===== config.mk =====
export PLATFORM = ihp-sg13g2
export DESIGN_NAME = multicycle_controller
export DESIGN_NICKNAME = d
export VERILOG_FILES = /design/src/rtl/multicycle_controller_pkg.sv /design/src/rtl/multicycle_controller_alu_decoder.sv /design/src/rtl/multicycle_controller.sv
export SDC_FILE = /design/constraint.sdc
export NUM_CORES = 1
export LEC_CHECK = 0
export ABC_AREA = 1
export BUFFER_PORTS_ARGS = -buffer_cell sg13g2_buf_2
export CAP_MARGIN = 20
export CORE_AREA = 18 18 81 84
export DETAILED_ROUTE_END_ITERATION = 6
export DIE_AREA = 0 0 99 102
export PLACE_DENSITY = 0.5
export SETUP_SLACK_MARGIN = 0.4
export SKIP_LAST_GASP = 1
export SYNTH_ARGS = -nofsm -noshare
export SYNTH_HDL_FRONTEND = slang
export SYNTH_SLANG_ARGS = --single-unit

===== constraint.sdc =====
create_clock -name clock -period 1.8 [get_ports clock]
set_input_delay 0.09 -clock clock [delete_from_list [all_inputs] [get_ports clock]]
set_output_delay 0.09 -clock clock [all_outputs]
set_load 0.005 [all_outputs]

===== src/rtl/multicycle_controller_pkg.sv =====
// Shared encodings for the multicycle RV32I controller: FSM states, opcodes, ALU codes and
// datapath select codes, plus the opcode-to-immediate-format decode.
package multicycle_controller_pkg;

    typedef enum logic [3:0] {
        StFetch    = 4'd0,
        StDecode   = 4'd1,
        StMemAdr   = 4'd2,
        StMemRead  = 4'd3,
        StMemWb    = 4'd4,
        StMemWrite = 4'd5,
        StExecR    = 4'd6,
        StExecI    = 4'd7,
        StAluWb    = 4'd8,
        StJal      = 4'd9,
        StBeq      = 4'd10,
        StIllegal  = 4'd11
    } state_e;

    localparam logic [6:0] OpLoad  = 7'b0000011;
    localparam logic [6:0] OpStore = 7'b0100011;
    localparam logic [6:0] OpRtype = 7'b0110011;
    localparam logic [6:0] OpItype = 7'b0010011;
    localparam logic [6:0] OpJal   = 7'b1101111;
    localparam logic [6:0] OpBeq   = 7'b1100011;

    localparam logic [2:0] AluAdd = 3'b000;
    localparam logic [2:0] AluSub = 3'b001;
    localparam logic [2:0] AluAnd = 3'b010;
    localparam logic [2:0] AluOr  = 3'b011;
    localparam logic [2:0] AluXor = 3'b100;
    localparam logic [2:0] AluSlt = 3'b101;

    localparam logic [1:0] AluOpAdd   = 2'b00;
    localparam logic [1:0] AluOpSub   = 2'b01;
    localparam logic [1:0] AluOpFunct = 2'b10;

    localparam logic [1:0] ImmI = 2'b00;
    localparam logic [1:0] ImmS = 2'b01;
    localparam logic [1:0] ImmB = 2'b10;
    localparam logic [1:0] ImmJ = 2'b11;

    localparam logic [1:0] ResAluOut    = 2'b00;
    localparam logic [1:0] ResReadData  = 2'b01;
    localparam logic [1:0] ResAluResult = 2'b10;

    localparam logic [1:0] SrcAPc    = 2'b00;
    localparam logic [1:0] SrcAOldPc = 2'b01;
    localparam logic [1:0] SrcARs1   = 2'b10;

    localparam logic [1:0] SrcBRs2  = 2'b00;
    localparam logic [1:0] SrcBImm  = 2'b01;
    localparam logic [1:0] SrcBFour = 2'b10;

    function automatic logic [1:0] imm_src_for(input logic [6:0] op);
        logic [1:0] imm;
        imm = ImmI;
        unique case (op)
            OpLoad, OpItype: imm = ImmI;
            OpStore:         imm = ImmS;
            OpBeq:           imm = ImmB;
            OpJal:           imm = ImmJ;
            default:         imm = ImmI;
        endcase
        return imm;
    endfunction

endpackage


===== src/rtl/multicycle_controller_alu_decoder.sv =====
// Combinational ALU decoder: maps the FSM's ALU_op plus funct fields onto ALU_control.
module multicycle_controller_alu_decoder
    import multicycle_controller_pkg::*;
(
    input  logic [1:0] alu_op_i,
    input  logic [2:0] funct3_i,
    input  logic       op5_i,
    input  logic       funct7b5_i,
    output logic [2:0] alu_control_o
);

    always_comb begin
        alu_control_o = AluAdd;
        unique case (alu_op_i)
            AluOpSub: alu_control_o = AluSub;
            AluOpFunct: begin
                unique case (funct3_i)
                    // bit 30 selects sub only for R-type; addi keeps it as immediate data
                    3'b000:  alu_control_o = (op5_i & funct7b5_i) ? AluSub : AluAdd;
                    3'b010:  alu_control_o = AluSlt;
                    3'b100:  alu_control_o = AluXor;
                    3'b110:  alu_control_o = AluOr;
                    3'b111:  alu_control_o = AluAnd;
                    default: alu_control_o = AluAdd;
                endcase
            end
            default: alu_control_o = AluAdd;
        endcase
    end

endmodule


===== src/rtl/multicycle_controller.sv =====
// Multicycle RV32I sequencing FSM driving all datapath selects/enables with a req/ready memory.
// Define CONTROLLER_INSTRET_EN to add the retired-instruction counter output instret.
module multicycle_controller
    import multicycle_controller_pkg::*;
#(
    parameter logic [3:0] RESET_STATE = 4'd0
) (
    input  logic       clock,
    input  logic       reset,
    input  logic [6:0] opcode,
    input  logic [2:0] funct3,
    input  logic       funct7b5,
    input  logic       zero,
    input  logic       mem_ready,
    output logic       mem_req,
    output logic       mem_write,
    output logic       adr_src,
    output logic       IR_write,
    output logic       PC_write,
    output logic       reg_write,
    output logic [1:0] result_src,
    output logic [1:0] ALU_src_A,
    output logic [1:0] ALU_src_B,
    output logic [1:0] imm_src,
    output logic [2:0] ALU_control,
    output logic       halted
`ifdef CONTROLLER_INSTRET_EN
    ,
    output logic [31:0] instret
`endif
);

    state_e     state_q, state_d;
    logic [1:0] alu_op;

    always_ff @(posedge clock or posedge reset) begin
        if (reset) begin
            state_q <= state_e'(RESET_STATE);
        end else begin
            state_q <= state_d;
        end
    end

    always_comb begin
        state_d    = state_q;
        mem_req    = 1'b0;
        mem_write  = 1'b0;
        adr_src    = 1'b0;
        IR_write   = 1'b0;
        PC_write   = 1'b0;
        reg_write  = 1'b0;
        halted     = 1'b0;
        result_src = ResAluOut;
        ALU_src_A  = SrcAPc;
        ALU_src_B  = SrcBRs2;
        alu_op     = AluOpAdd;

        unique case (state_q)
            StFetch: begin
                mem_req    = 1'b1;
                // Held low while reset is asserted so nothing latches during reset.
                IR_write   = mem_ready & ~reset;
                PC_write   = mem_ready & ~reset;
                ALU_src_A  = SrcAPc;
                ALU_src_B  = SrcBFour;
                result_src = ResAluResult;
                if (mem_ready) begin
                    state_d = StDecode;
                end
            end
            StDecode: begin
                ALU_src_A = SrcAOldPc;
                ALU_src_B = SrcBImm;
                unique case (opcode)
                    OpLoad, OpStore: state_d = StMemAdr;
                    OpRtype:         state_d = StExecR;
                    OpItype:         state_d = StExecI;
                    OpJal:           state_d = StJal;
                    OpBeq:           state_d = StBeq;
                    default:         state_d = StIllegal;
                endcase
            end
            StMemAdr: begin
                ALU_src_A = SrcARs1;
                ALU_src_B = SrcBImm;
                state_d   = opcode[5] ? StMemWrite : StMemRead;
            end
            StMemRead: begin
                mem_req = 1'b1;
                adr_src = 1'b1;
                if (mem_ready) begin
                    state_d = StMemWb;
                end
            end
            StMemWb: begin
                result_src = ResReadData;
                reg_write  = 1'b1;
                state_d    = StFetch;
            end
            StMemWrite: begin
                mem_req   = 1'b1;
                mem_write = 1'b1;
                adr_src   = 1'b1;
                if (mem_ready) begin
                    state_d = StFetch;
                end
            end
            StExecR: begin
                ALU_src_A = SrcARs1;
                ALU_src_B = SrcBRs2;
                alu_op    = AluOpFunct;
                state_d   = StAluWb;
            end
            StExecI: begin
                ALU_src_A = SrcARs1;
                ALU_src_B = SrcBImm;
                alu_op    = AluOpFunct;
                state_d   = StAluWb;
            end
            StAluWb: begin
                result_src = ResAluOut;
                reg_write  = 1'b1;
                state_d    = StFetch;
            end
            StJal: begin
                // ALU computes old_PC+4 for rd while PC takes the target held in ALU_out.
                ALU_src_A  = SrcAOldPc;
                ALU_src_B  = SrcBFour;
                result_src = ResAluOut;
                PC_write   = 1'b1;
                state_d    = StAluWb;
            end
            StBeq: begin
                ALU_src_A  = SrcARs1;
                ALU_src_B  = SrcBRs2;
                alu_op     = AluOpSub;
                result_src = ResAluOut;
                PC_write   = zero;
                state_d    = StFetch;
            end
            StIllegal: begin
                halted  = 1'b1;
                state_d = StIllegal;
            end
            default: state_d = StFetch;
        endcase
    end

    assign imm_src = imm_src_for(opcode);

    multicycle_controller_alu_decoder u_alu_decoder (
        .alu_op_i      (alu_op),
        .funct3_i      (funct3),
        .op5_i         (opcode[5]),
        .funct7b5_i    (funct7b5),
        .alu_control_o (ALU_control)
    );

`ifdef CONTROLLER_INSTRET_EN
    logic [31:0] instret_q;
    logic        retire;

    assign retire = (state_q == StMemWb) || (state_q == StAluWb) || (state_q == StBeq) ||
                    ((state_q == StMemWrite) && mem_ready);

    always_ff @(posedge clock or posedge reset) begin
        if (reset) begin
            instret_q <= 32'd0;
        end else if (retire) begin
            instret_q <= instret_q + 32'd1;
        end
    end

    assign instret = instret_q;
`endif

endmodule

# [Word-level counts from Yosys, hierarchy flattened]
# Cells that the tools add are included.
[totals] in_bits=15 elab_cells=64 ff_bits=4 output_inout_bits=18
[op_classes] eq_ne=26 reduce_logical=13 n_mux=21 bitwise=3
[op_table] operator="$pmux 4 s7" count=1
[op_table] operator="$pmux 4 s5" count=1
[op_table] operator="$eq 4x3->1 const B" count=4
[op_table] operator="$eq 4x4->1 const B" count=4
[op_table] operator="$pmux 2 s2" count=4
[op_table] operator="$pmux 3 s5" count=1
[op_table] operator="$eq 7x6->1 const B" count=2
[op_table] operator="$eq 7x7->1 const B" count=2
[op_table] operator="$mux 4" count=3
[op_table] operator="$reduce_or 2->1" count=6
[op_table] operator="$eq 3x3->1 const B" count=3
[op_table] operator="$reduce_or 3->1" count=3
[op_table] operator="$eq 4x2->1 const B" count=2
[op_table] operator="$eq 7x2->1 const B" count=1
[op_table] operator="$eq 7x5->1 const B" count=1
[op_table] operator="$mux 1" count=7
[op_table] operator="$ne 2x2->1 const B" count=3
[op_table] operator="$pmux 2 s3" count=1
[op_table] operator="$pmux 3 s2" count=1
[op_table] operator="$eq 4x1->1 const B" count=1
[op_table] operator="$logic_not 4->1" count=1
[op_table] operator="$reduce_or 4->1" count=1
[op_table] operator="$eq 3x2->1 const B" count=1
[op_table] operator="$logic_not 3->1" count=1
[op_table] operator="other kinds (7)" count=8

# [Longest topological paths before layout]
# Gate-level depths: netlist (run 1).
[depth] word_depth=5 mapped_depth=9 mapped_depth_nobuf=9

# [Hierarchy]
# A second synthesis (run 1) with hierarchy kept.
[hier_totals] cells_unflattened=98 area_unflattened_um2=968.9
[by_module_without_submodules] mod="multicycle_controller" area_per_inst_um2=856.4 n_inst=1 seq_area_each_um2=196.0 cells_per_inst=85
[by_module_without_submodules] mod="multicycle_controller_alu_decoder" area_per_inst_um2=112.5 n_inst=1 seq_area_each_um2=0.0 cells_per_inst=13

# [Worst setup path before layout (run 1)]
# No wires, ideal clock.
[synth_path] path_type="register to register" from="register state_q[1]" to="register state_q[0]" synth_period_minus_slack_ps=838 arrival_time_ps=720 path_slack_ps=962 path_buffers=0 path_stages_with_launch=8 t_required_ps=1682 setup_time_ps=118 path_cell_list="dfrbpq_1 > nor2_2 > nand2_2 > nand3_1 > nand2_2 > nand2_1 > nor2_1 > nor2b_1"
[synth_via] elab_chain_cells=3 elab_cells_between_ends=15 classes_between="eq/ne (11); mux (1); reduce/logical (3)"
[synth_lines] element="start: declaration" line="multicycle_controller.sv:33" text="state_e state_q, state_d;"
[synth_lines] element="start signal: assignment" line="multicycle_controller.sv:38" text="state_q <= state_e'(RESET_STATE);"
[synth_lines] element="start signal: assignment" line="multicycle_controller.sv:40" text="state_q <= state_d;"
[synth_lines] element="$eq 4x4->1 (tied with other cells)" line="multicycle_controller.sv:58" text="unique case (state_q)"
[synth_lines] element="$reduce_or 3->1 (no source line) / $ne 2x2->1 (equally long branches)"
[synth_lines] element="$pmux 4 s7 / $reduce_and 3->1 (equally long branches)"
# Parallel ways exist; a longest one is shown, timed or not.
# A chain may end at the register's enable or synchronous reset.

# [Final worst setup path (run 1)]
[layout_path] from="register state_q[2]" to="output ALU_control[0]"
[layout_via] elab_chain_cells=5 elab_cells_between_ends=8 classes_between="eq/ne (5); mux (2); reduce/logical (1)"
[layout_lines] element="$eq 4x3->1" line="multicycle_controller.sv:58"
[layout_lines] element="$reduce_or 2->1 (no source line)"
[layout_lines] element="$pmux 2 s2 *" line="multicycle_controller.sv:58"
[layout_lines] element="$eq 2x2->1 / $eq 2x1->1 (equally long branches)" line="multicycle_controller_alu_decoder.sv:14" text="unique case (alu_op_i)"
[layout_lines] element="$pmux 3 s2 *" line="multicycle_controller_alu_decoder.sv:14"
[layout_lines] element="end: declaration" line="multicycle_controller.sv:25" text="output logic [2:0] ALU_control,"
# Mark *: on every way between the ends. The rest lies on a longest branch, timed or not.

==> flow_metrics.py, run 1 <==
metrics = {
    "status": {
        "outcome": "finished clean",
    },
    "critical_path": {
        "cp-end-kind": "output pin",
        "cp_max_fo": 5,
        "r2r_slack_ns": 0.86,
        "crit_path_start": "state_q[2]",
        "critPathLaunchType": "flip-flop",
        "worstSetupPathType": "flip-flop to output pin",
        "required_ns": 1.71,
        "r2r_start": "state_q[1]",
        "cp.arrival_ns": 1.00,
        "r2r_end": "state_q[0]",
        "worstRegToRegCells": 7,
    },
    "routing": {
        "wirelength_um": 2610,
        "first_pass_iters": 4,
        "drt-vias-per-instance": 5.00,
        "via_count": 675,
        "antenna_left": 0,
        "drtIter0Drc": 44,
        "drc_errors": 0,
        "routedWlPerCell_um": 19.3,
    },
    "pwr": {
        "power.leakage_uw": 0.172,
        "power_uw": 668,
        "power.density_nw_per_um2": 520,
        "ir_drop_mv": 1.82,
    },
    "grt": {
        "gr-total-overflow": 0,
        "grt_pass1_vias": 724,
        "grt_max_degree": 8,
        "grt_pass1_wl_um": 4170,
        "track_usage": 0.0375,
        "antenna_found_initial": 0,
    },
    "timing": {
        "clock_skew_ns": 0.00747,
        "min_period_ns": 1.09,
        "fin_setup_tns_ns": 0,
        "finalCritPeriodShare": 0.607,
        "drv_slew": 0,
        "grt_setup_unrepaired": "false",
        "max_freq_mhz": 915,
        "setup-violations-final": 0,
        "slew_headroom": 0.924,
        "tightest_slew_ns": 0.190,
        "drv_fanout": 0,
        "hold_violations": 0,
    },
    "job": {
        "cap_violations": 0,
    },
    "finish": {
        "syn_to_final_growth_pct": 32.9,
        "largest_reg_flops": 4,
        "nets": 152,
        "drive_above_1_share": 0.378,
        "antenna_cells": 0,
        "top_register": "state_q",
        "top_regs": "state_q x4",
    },
    "floorplan": {
        "initial_core_util": 0.241,
        "coreArea_sq_um": 4010,
        "fp.dieH_um": 102,
        "die_w_um": 99,
        "rows": 17,
        "ios": 33,
        "taps": 0,
        "die_area_sq_um": 10100,
    },
    "min_path": {
        "min_from": "opcode[5]",
        "holdPathStages": 4,
        "hold_class": "input port to flip-flop",
        "whs_endpoint": "state_q[1]",
    },
    "cts": {
        "cts_buffers": 3,
        "cts_hold_buf": 0,
        "cts_resized": 0,
        "clock_latency_ns": 0.14,
        "cts_setup_buffers": 0,
        "cts_root_buffer": "buf_2",
        "cts_sinks": 4,
        "cts_tree": "built",
        "htreeDepth": 1,
        "clk_pin_slew_ns": 0.04,
        "clock_path_buffers": 2,
    },
    "placed_design": {
        "routabilityCongestion": 0.516,
        "dp_hpwl_um": 2300,
        "io_buffers": 32,
    },
    "yosys": {
        "syn_area_sq_um": 965,
        "synth_area_per_cell_sq_um": 9.65,
        "ys_types": 17,
        "ys_seq_elements": 4,
        "yosysWarningCount": 1,
        "syn_nets": 115,
        "yosysSeqAreaShare": 0.203,
        "synthCells": 100,
    },
}
cells by family (layout without fill, tap and decap cells):
| kind of cell | Yosys count | count (layout) | share of synthesized area |
|---|---|---|---|
| DFF | 4 | 4 | 0.203 |
| buffers and inverters | 22 | 57 | 0.135 |
| AOI/OAI and AO/OA | 7 | 7 | 0.0695 |
| and+or+nand+nor | 67 | 67 | 0.592 |
synthesized netlist by cell type:
cell      count  area, sq um
nand2_1      21          152
inv_1        18         98.0
nor2_1       15          109
nand3_1      11         99.8
nand2_2       7         76.2
nor2_2        5         54.4
dfrbpq_1      4          196
o21ai_1       4         36.3
inv_2         3         21.8
nor3_1        3         27.2
a21oi_1       2         18.1
nor2b_1       2         18.1
a21o_1        1         12.7
inv_4         1         10.9
nand3b_1      1         12.7
nand4_1       1         10.9
nor4_1        1         10.9
worst max-delay path by stage:
| stage | slack [ns] | end | cells past startpoint |
|---|---|---|---|
| floorplan | 0.96 | state_q[0] | 7 |
| global placement | 0.83 | ALU_control[0] | 9 |
| detailed placement | 0.85 | ALU_control[0] | 9 |
| CTS | 0.69 | ALU_control[0] | 9 |
| global route | 0.60 | ALU_control[0] | 9 |
| finish | 0.71 | ALU_control[0] | 9 |
per-layer routing:
metal	wire, um	share of wire	vias up	global-route usage
Metal1	-	-	380	-
Metal2	1470	0.56	283	0.102
Metal3	1050	0.40	12	0.0535
Metal4	84	0.032	0	0
Metal5	0	0	-	0
layout by cell type, fill, tap and decap left out:
| cell type | n |
|---|---|
| inv_2 | 3 |
| o21ai_1 | 4 |
| nor4_1 | 1 |
| inv_4 | 1 |
| dfrbpq_1 | 4 |
| nand2_1 | 21 |
| nand2_2 | 7 |
| nand3_1 | 11 |
| a21oi_1 | 2 |
| inv_1 | 18 |
| buf_2 | 35 |
| nor2b_1 | 2 |
| nor2_1 | 15 |
| nor3_1 | 3 |
| nor2_2 | 5 |
| a21o_1 | 1 |
| nand3b_1 | 1 |
| nand4_1 | 1 |
power breakdown:
part	switching (uW)	internal, uW	total [uW]
Clock	24.7	32.5	57.4
Sequential	35.2	177	212
Combinational	225	174	398
critical path: stages (launching register included):
cell      delay [ns]
dfrbpq_1        0.24
inv_2           0.05
nor2_2          0.07
inv_1           0.07
nor2_1          0.06
inv_1           0.08
nor2_1          0.07
o21ai_1         0.07
o21ai_1         0.05
buf_2           0.10
stage by stage:
stage | cell area, sq um | setup WS (ns) | hold slack, ns | cells | util
floorplan | 965 | 0.962 | 0.210 | 100 | -
global placement | 1260 | 0.834 | 0.351 | 132 | 0.313
detailed placement | 1260 | 0.850 | 0.354 | 132 | 0.313
CTS | 1280 | 0.689 | 0.222 | 135 | 0.320
global route | 1280 | 0.601 | 0.251 | 135 | 0.320
finish | 1280 | 0.708 | 0.212 | 135 | 0.320
cell type report:
type	instances	area, sq um
clock buffers	3	27.2
repair buffers	32	290
fillers	300	2730
inverters	22	131
multi-input cells	74	639
flip-flops and latches	4	196
Power figures use the tool's default switching activity.
==> run 2: changes to the inputs <==
--- a/config.mk
+++ b/config.mk
@@ -5,13 +5,13 @@
 export SDC_FILE = /design/constraint.sdc
 export NUM_CORES = 1
 export LEC_CHECK = 0
-export ABC_AREA = 1
+export ABC_AREA = 0
 export BUFFER_PORTS_ARGS = -buffer_cell sg13g2_buf_2
 export CAP_MARGIN = 20
 export CORE_AREA = 18 18 81 84
 export DETAILED_ROUTE_END_ITERATION = 6
 export DIE_AREA = 0 0 99 102
-export PLACE_DENSITY = 0.5
+export PLACE_DENSITY = 0.54
 export SETUP_SLACK_MARGIN = 0.4
 export SKIP_LAST_GASP = 1
 export SYNTH_ARGS = -nofsm -noshare
==> constraint.sdc (replaced) <==
create_clock -name clock -period 1 [get_ports clock]
set_input_delay 0.05 -clock clock [delete_from_list [all_inputs] [get_ports clock]]
set_output_delay 0.05 -clock clock [all_outputs]
set_load 0.005 [all_outputs]
==> run 2 against run 1 <==
Net effect:
- clock skew fell by 0.0034 ns
- clock power rose by 99%
- final cell count rose by 10%
- total power rose to 3.1 times the previous value
- synthesized area rose by 7.9%
- hold slack got worse by 0.042 ns
- non-clock buffer count rose by 31
==> flow_metrics.py, run 2 <==
metrics = {
    "cts": {
        "clock_latency_ns": 0.14,
        "htreeDepth": 1,
        "cts_root_buffer": "buf_2",
        "cts_buffers": 3,
        "clock_path_buffers": 2,
        "cts_tree": "built",
        "cts_sinks": 4,
        "clk_pin_slew_ns": 0.03,
    },
    "routing": {
        "drc_errors": 0,
        "via_count": 753,
        "antenna_left": 0,
        "first_pass_iters": 4,
        "drtIter0Drc": 44,
        "wirelength_um": 3150,
        "drt-vias-per-instance": 5.05,
        "routedWlPerCell_um": 21.1,
    },
    "yosys": {
        "yosys.area.top_type_share": 0.188,
        "synth_area_leaders": "dfrbpq_1 19%, nor2_1 7.7%, a21oi_1 5.2%",
        "syn_nets": 101,
        "ys_types": 30,
        "yosys-top-cells-count": "11 x nor2_1, 7 x nand2_1, 6 x a21oi_1, 6 x inv_1",
        "synth_area_leader_cell": "dfrbpq_1",
        "yosysSeqAreaShare": 0.188,
        "synth_area_per_cell_sq_um": 12.1,
        "yosysWarningCount": 1,
        "ys.flop_type": "dfrbpq_1",
        "syn_area_sq_um": 1040,
        "synthCells": 86,
        "synth_most_common_cell": "nor2_1",
        "ys_seq_elements": 4,
    },
    "placed_design": {
        "io_buffers": 32,
        "dp_hpwl_um": 2320,
        "routabilityCongestion": 0.510,
        "preCtsSetupSlack_ns": 0.0767,
    },
    "finish": {
        "register_area_sq_um": 203,
        "final_cell_mix": "37 x buf_2, 23 x buf_1, 7 x nor2_1, 6 x buf_8",
        "final_common_cell": "buf_2",
        "nets": 165,
        "top_register": "state_q",
        "antenna_cells": 0,
        "final_util": 0.439,
        "largest_reg_flops": 4,
        "syn_to_final_growth_pct": 69.0,
        "top_regs": "state_q x4",
        "drive_above_1_share": 0.483,
        "multiInputGateArea_sq_um": 811,
        "nFillCells": 274,
    },
    "grt": {
        "track_usage": 0.0422,
        "grt_pass1_wl_um": 4670,
        "grt_pass1_vias": 772,
        "grt_max_degree": 9,
        "antenna_found_initial": 0,
        "gr-total-overflow": 0,
    },
    "timing": {
        "setup_ws_ns": 0.0939,
        "slew_headroom": 0.946,
        "tightest_slew_ns": 0.137,
        "setup-violations-final": 0,
        "drv_slew": 0,
        "finalCritPeriodShare": 0.906,
        "max_freq_mhz": 1100,
        "clock_skew_ns": 0.00405,
        "hold_violations": 0,
        "min_period_ns": 0.906,
        "drv_fanout": 0,
        "grt_setup_unrepaired": "true",
        "fin_setup_tns_ns": 0,
    },
    "critical_path": {
        "cp-end-kind": "flip-flop",
        "cp.arrival_ns": 0.93,
        "cp_max_fo": 6,
        "required_ns": 1.03,
        "r2r_slack_ns": 0.09,
        "worstSetupPathType": "flip-flop to flip-flop",
        "critPathLaunchType": "flip-flop",
    },
    "pwr": {
        "ir_drop_mv": 16.4,
        "power.leakage_uw": 0.151,
        "power.density_nw_per_um2": 1180,
        "power.share.switching": 0.383,
        "pwr-share-clk": 0.055,
        "pwr-share-seq": 0.217,
        "switchingPower_uw": 795,
        "p_int_uw": 1280,
        "p_comb_frac": 0.728,
        "power_uw": 2070,
    },
    "floorplan": {
        "coreArea_sq_um": 4010,
        "fp.dieH_um": 102,
        "die_w_um": 99,
        "taps": 0,
        "ios": 33,
        "die_area_sq_um": 10100,
        "initial_core_util": 0.260,
        "rows": 17,
    },
    "min_path": {
        "hold_class": "input port to flip-flop",
    },
    "job": {
        "cap_violations": 0,
    },
    "status": {
        "outcome": "finished clean",
    },
}
[run 2: metrics by stage]
| stage | cells | hold slack [ns] | instance area, sq um |
|---|---|---|---|
| 6_report | 149 | 0.171 | 1760 |
| 5_1_grt | 149 | 0.162 | 1760 |
| 4_1_cts | 140 | 0.164 | 1620 |
| 3_5_place_dp | 120 | 0.273 | 1300 |
| 3_3_place_gp | 120 | 0.263 | 1300 |
| 2_1_floorplan | 86 | 0.129 | 1080 |
[run 2: area by class of cell]
type	instances	share of cell area
Sequential cell	4	0.115
Clock buffer	4	0.0196
Inverter	7	0.0320
Timing Repair Buffer	63	0.372
Multi-Input combinational cell	71	0.461
[run 2: cell families after synthesis]
| logic type | Yosys count | synth area share |
|---|---|---|
| flops | 4 | 0.188 |
| xor+xnor | 4 | 0.0558 |
| buf+inv | 11 | 0.125 |
| compound gates | 15 | 0.145 |
| mux | 3 | 0.0540 |
| simple gates | 49 | 0.432 |
[run 2: final timing paths]
kind / from / end / depth (start not counted)
max in group asynchronous: reset / state_q[1] / 2
setup reg to reg: state_q[1] / state_q[2] / 6
hold reg to reg: state_q[2] / state_q[3] / 3
hold / removal: mem_ready / state_q[1] / 3
min in group asynchronous: reset / state_q[2] / 2
setup / recovery: state_q[1] / state_q[2] / 6
[run 2: critical path: stages, from the launching register on]
cell	delay [ns]
dfrbpq_2	0.23
buf_1	0.09
buf_1	0.08
nand2b_1	0.08
or3_1	0.14
o21ai_1	0.05
mux2_1	0.12
[run 2: what timing repair did]
action | CTS | global route
setup endpoints to repair | 21 | 22
hold endpoints to repair | 0 | 0
setup buffers | 16 | 9
hold buffers | 0 | 0
gates resized for setup | 23 | 13
pin swaps | 8 | 7
gates cloned | 0 | 0
[run 2: layer usage]
metal | wire (um) | up-vias | track usage
Metal2 | 1770 | 333 | 0.102
Metal4 | 16 | 0 | 0
Metal3 | 1370 | 4 | 0.0699
Metal5 | 0 | - | 0
Metal1 | - | 416 | -
[run 2: power by group through the flow]
stage               registers (uW)  logic (uW)  clock network, uW
floorplan                      406         862                  0
global placement               447        1030                  0
detailed placement             452        1040                  0
CTS                            448        1310                119
global route                   461        1630                132
finish                         450        1510                114
==> run 3: changes to the inputs <==
--- a/config.mk
+++ b/config.mk
@@ -11,7 +11,7 @@
 export CORE_AREA = 18 18 81 84
 export DETAILED_ROUTE_END_ITERATION = 6
 export DIE_AREA = 0 0 99 102
-export PLACE_DENSITY = 0.54
+export PLACE_DENSITY = 0.52
 export SETUP_SLACK_MARGIN = 0.4
 export SKIP_LAST_GASP = 1
 export SYNTH_ARGS = -nofsm -noshare
==> constraint.sdc (replaced) <==
create_clock -name clock -period 1.2 [get_ports clock]
set_input_delay 0.12 -clock clock [delete_from_list [all_inputs] [get_ports clock]]
set_output_delay 0.12 -clock clock [all_outputs]
set_load 0.005 [all_outputs]
==> run 3 against run 2 <==
Net effect:
- worst setup slack improved by 0.11 ns
- combinational power fell by 5%
- utilization rose by 1.9 points
- design area rose by 4.3%
- largest power group unchanged
==> flow_metrics.py, run 3 (synthesis gave the netlist of run 2 again) <==
metrics = {
    "status": {
        "outcome": "finished clean",
    },
    "routing": {
        "routedWlPerCell_um": 21.1,
        "via_count": 756,
        "antenna_left": 0,
        "first_pass_iters": 4,
        "wirelength_um": 3190,
        "drtIter0Drc": 34,
        "drc_errors": 0,
        "drt-vias-per-instance": 5.01,
    },
    "timing": {
        "min_period_ns": 0.995,
        "drv_slew": 0,
        "clock_skew_ns": 0.00885,
        "hold_violations": 0,
        "finalCritPeriodShare": 0.829,
        "grt_setup_unrepaired": "true",
        "setup_ws_ns": 0.205,
        "tightest_slew_ns": 0.145,
        "max_freq_mhz": 1010,
        "fin_setup_tns_ns": 0,
        "setup-violations-final": 0,
        "drv_fanout": 0,
        "slew_headroom": 0.942,
    },
    "finish": {
        "final_util": 0.458,
        "largest_reg_flops": 4,
        "antenna_cells": 0,
        "top_register": "state_q",
        "nets": 167,
        "top_regs": "state_q x4",
        "final_cell_mix": "35 x buf_2, 23 x buf_1, 9 x buf_8, 6 x nor2_1",
        "syn_to_final_growth_pct": 76.3,
        "stdcell_count": 151,
        "final_common_cell": "buf_2",
        "drive_above_1_share": 0.523,
    },
    "job": {
        "cap_violations": 0,
    },
    "critical_path": {
        "cp-end-kind": "output pin",
        "worstSetupPathType": "flip-flop to output pin",
        "critPathLaunchType": "flip-flop",
        "cp_max_fo": 5,
        "cp.arrival_ns": 0.87,
        "required_ns": 1.08,
    },
    "grt": {
        "gr-total-overflow": 0,
        "grt_pass1_wl_um": 4770,
        "grt_max_degree": 9,
        "antenna_found_initial": 0,
        "track_usage": 0.0421,
        "grt_pass1_vias": 758,
    },
    "cts": {
        "cts_sinks": 4,
        "clock_path_buffers": 2,
        "cts_tree": "built",
        "htreeDepth": 1,
        "cts_hold_buf": 0,
        "cts_buffers": 3,
        "clock_latency_ns": 0.14,
        "clk_pin_slew_ns": 0.04,
        "cts_root_buffer": "buf_2",
    },
    "pwr": {
        "power.density_nw_per_um2": 1030,
        "ir_drop_mv": 8.99,
        "power.leakage_uw": 0.146,
    },
    "placed_design": {
        "io_buffers": 32,
        "dp_hpwl_um": 2310,
        "dp.cells": 120,
        "preCtsSetupSlack_ns": 0.221,
        "routabilityCongestion": 0.538,
    },
    "floorplan": {
        "die_w_um": 99,
        "die_area_sq_um": 10100,
        "fp.dieH_um": 102,
        "initial_core_util": 0.260,
        "taps": 0,
        "ios": 33,
        "rows": 17,
        "coreArea_sq_um": 4010,
    },
    "min_path": {
        "hold_class": "input port to flip-flop",
    },
}
run 3: changes by cell type in the layout (fill, tap and decap cells not counted):
| cell | delta |
|---|---|
| inv_1 | -1 |
| buf_8 | +3 |
| nand2_2 | +3 |
| inv_2 | +1 |
| nor2_1 | -1 |
| inv_8 | -1 |
| inv_4 | +1 |
| buf_2 | -2 |
| nand2_1 | -3 |
| buf_4 | +1 |
| nor2_2 | +1 |
run 3: cell type report:
class / count / area, sq um
Multi-Input combinational cell: 71 / 826
Clock buffer: 4 / 34.5
Sequential cell: 4 / 203
Fill cell: 274 / 2170
Inverter: 7 / 50.8
Timing Repair Buffer: 65 / 722
run 3: routing by layer:
metal   wire length, um  share of wire  global-route usage
Metal5                0              0                   0
Metal4               21         0.0066                   0
Metal3             1230           0.39              0.0643
Metal2             1940           0.61               0.109
run 3: repair_timing:
| action | in CTS | in global routing |
|---|---|---|
| setup buffers | 17 | 10 |
| gates resized for setup | 29 | 21 |
| pin swaps | 8 | 12 |
| endpoints found under the setup margin | 21 | 20 |
run 3: report_power, final:
part / internal [uW] / switching (uW)
combinational: 845 / 586
sequential: 290 / 74.8
clock: 58.2 / 38.0
total: 1190 / 699
run 3: per-stage QoR:
| step | cell area, sq um | hold WS [ns] | power, uW |
|---|---|---|---|
| after floorplan | 1040 | 0.269 | 995 |
| after global placement | 1290 | 0.376 | 1220 |
| after detailed placement | 1290 | 0.370 | 1210 |
| after CTS | 1590 | 0.216 | 1610 |
| after global routing | 1840 | 0.225 | 2030 |
| final | 1840 | 0.216 | 1890 |
run 3: path summary, 6_finish.rpt:
check	startpoint	to	slack, ns	depth (start not counted)
min in group asynchronous	reset	state_q[1]	0.28	2
max reg2reg	state_q[1]	state_q[0]	0.29	7
max in group asynchronous	reset	state_q[0]	0.89	2
max	state_q[3]	PC_write	0.21	5
min	mem_ready	state_q[1]	0.22	3
min reg2reg	state_q[2]	state_q[2]	0.37	1
run 3: worst max-delay path, stage by stage (launching register included):
cell,delay [ns]
dfrbpq_2,0.21
buf_8,0.08
nor4_2,0.12
and3_1,0.17
or2_1,0.07
buf_2,0.07
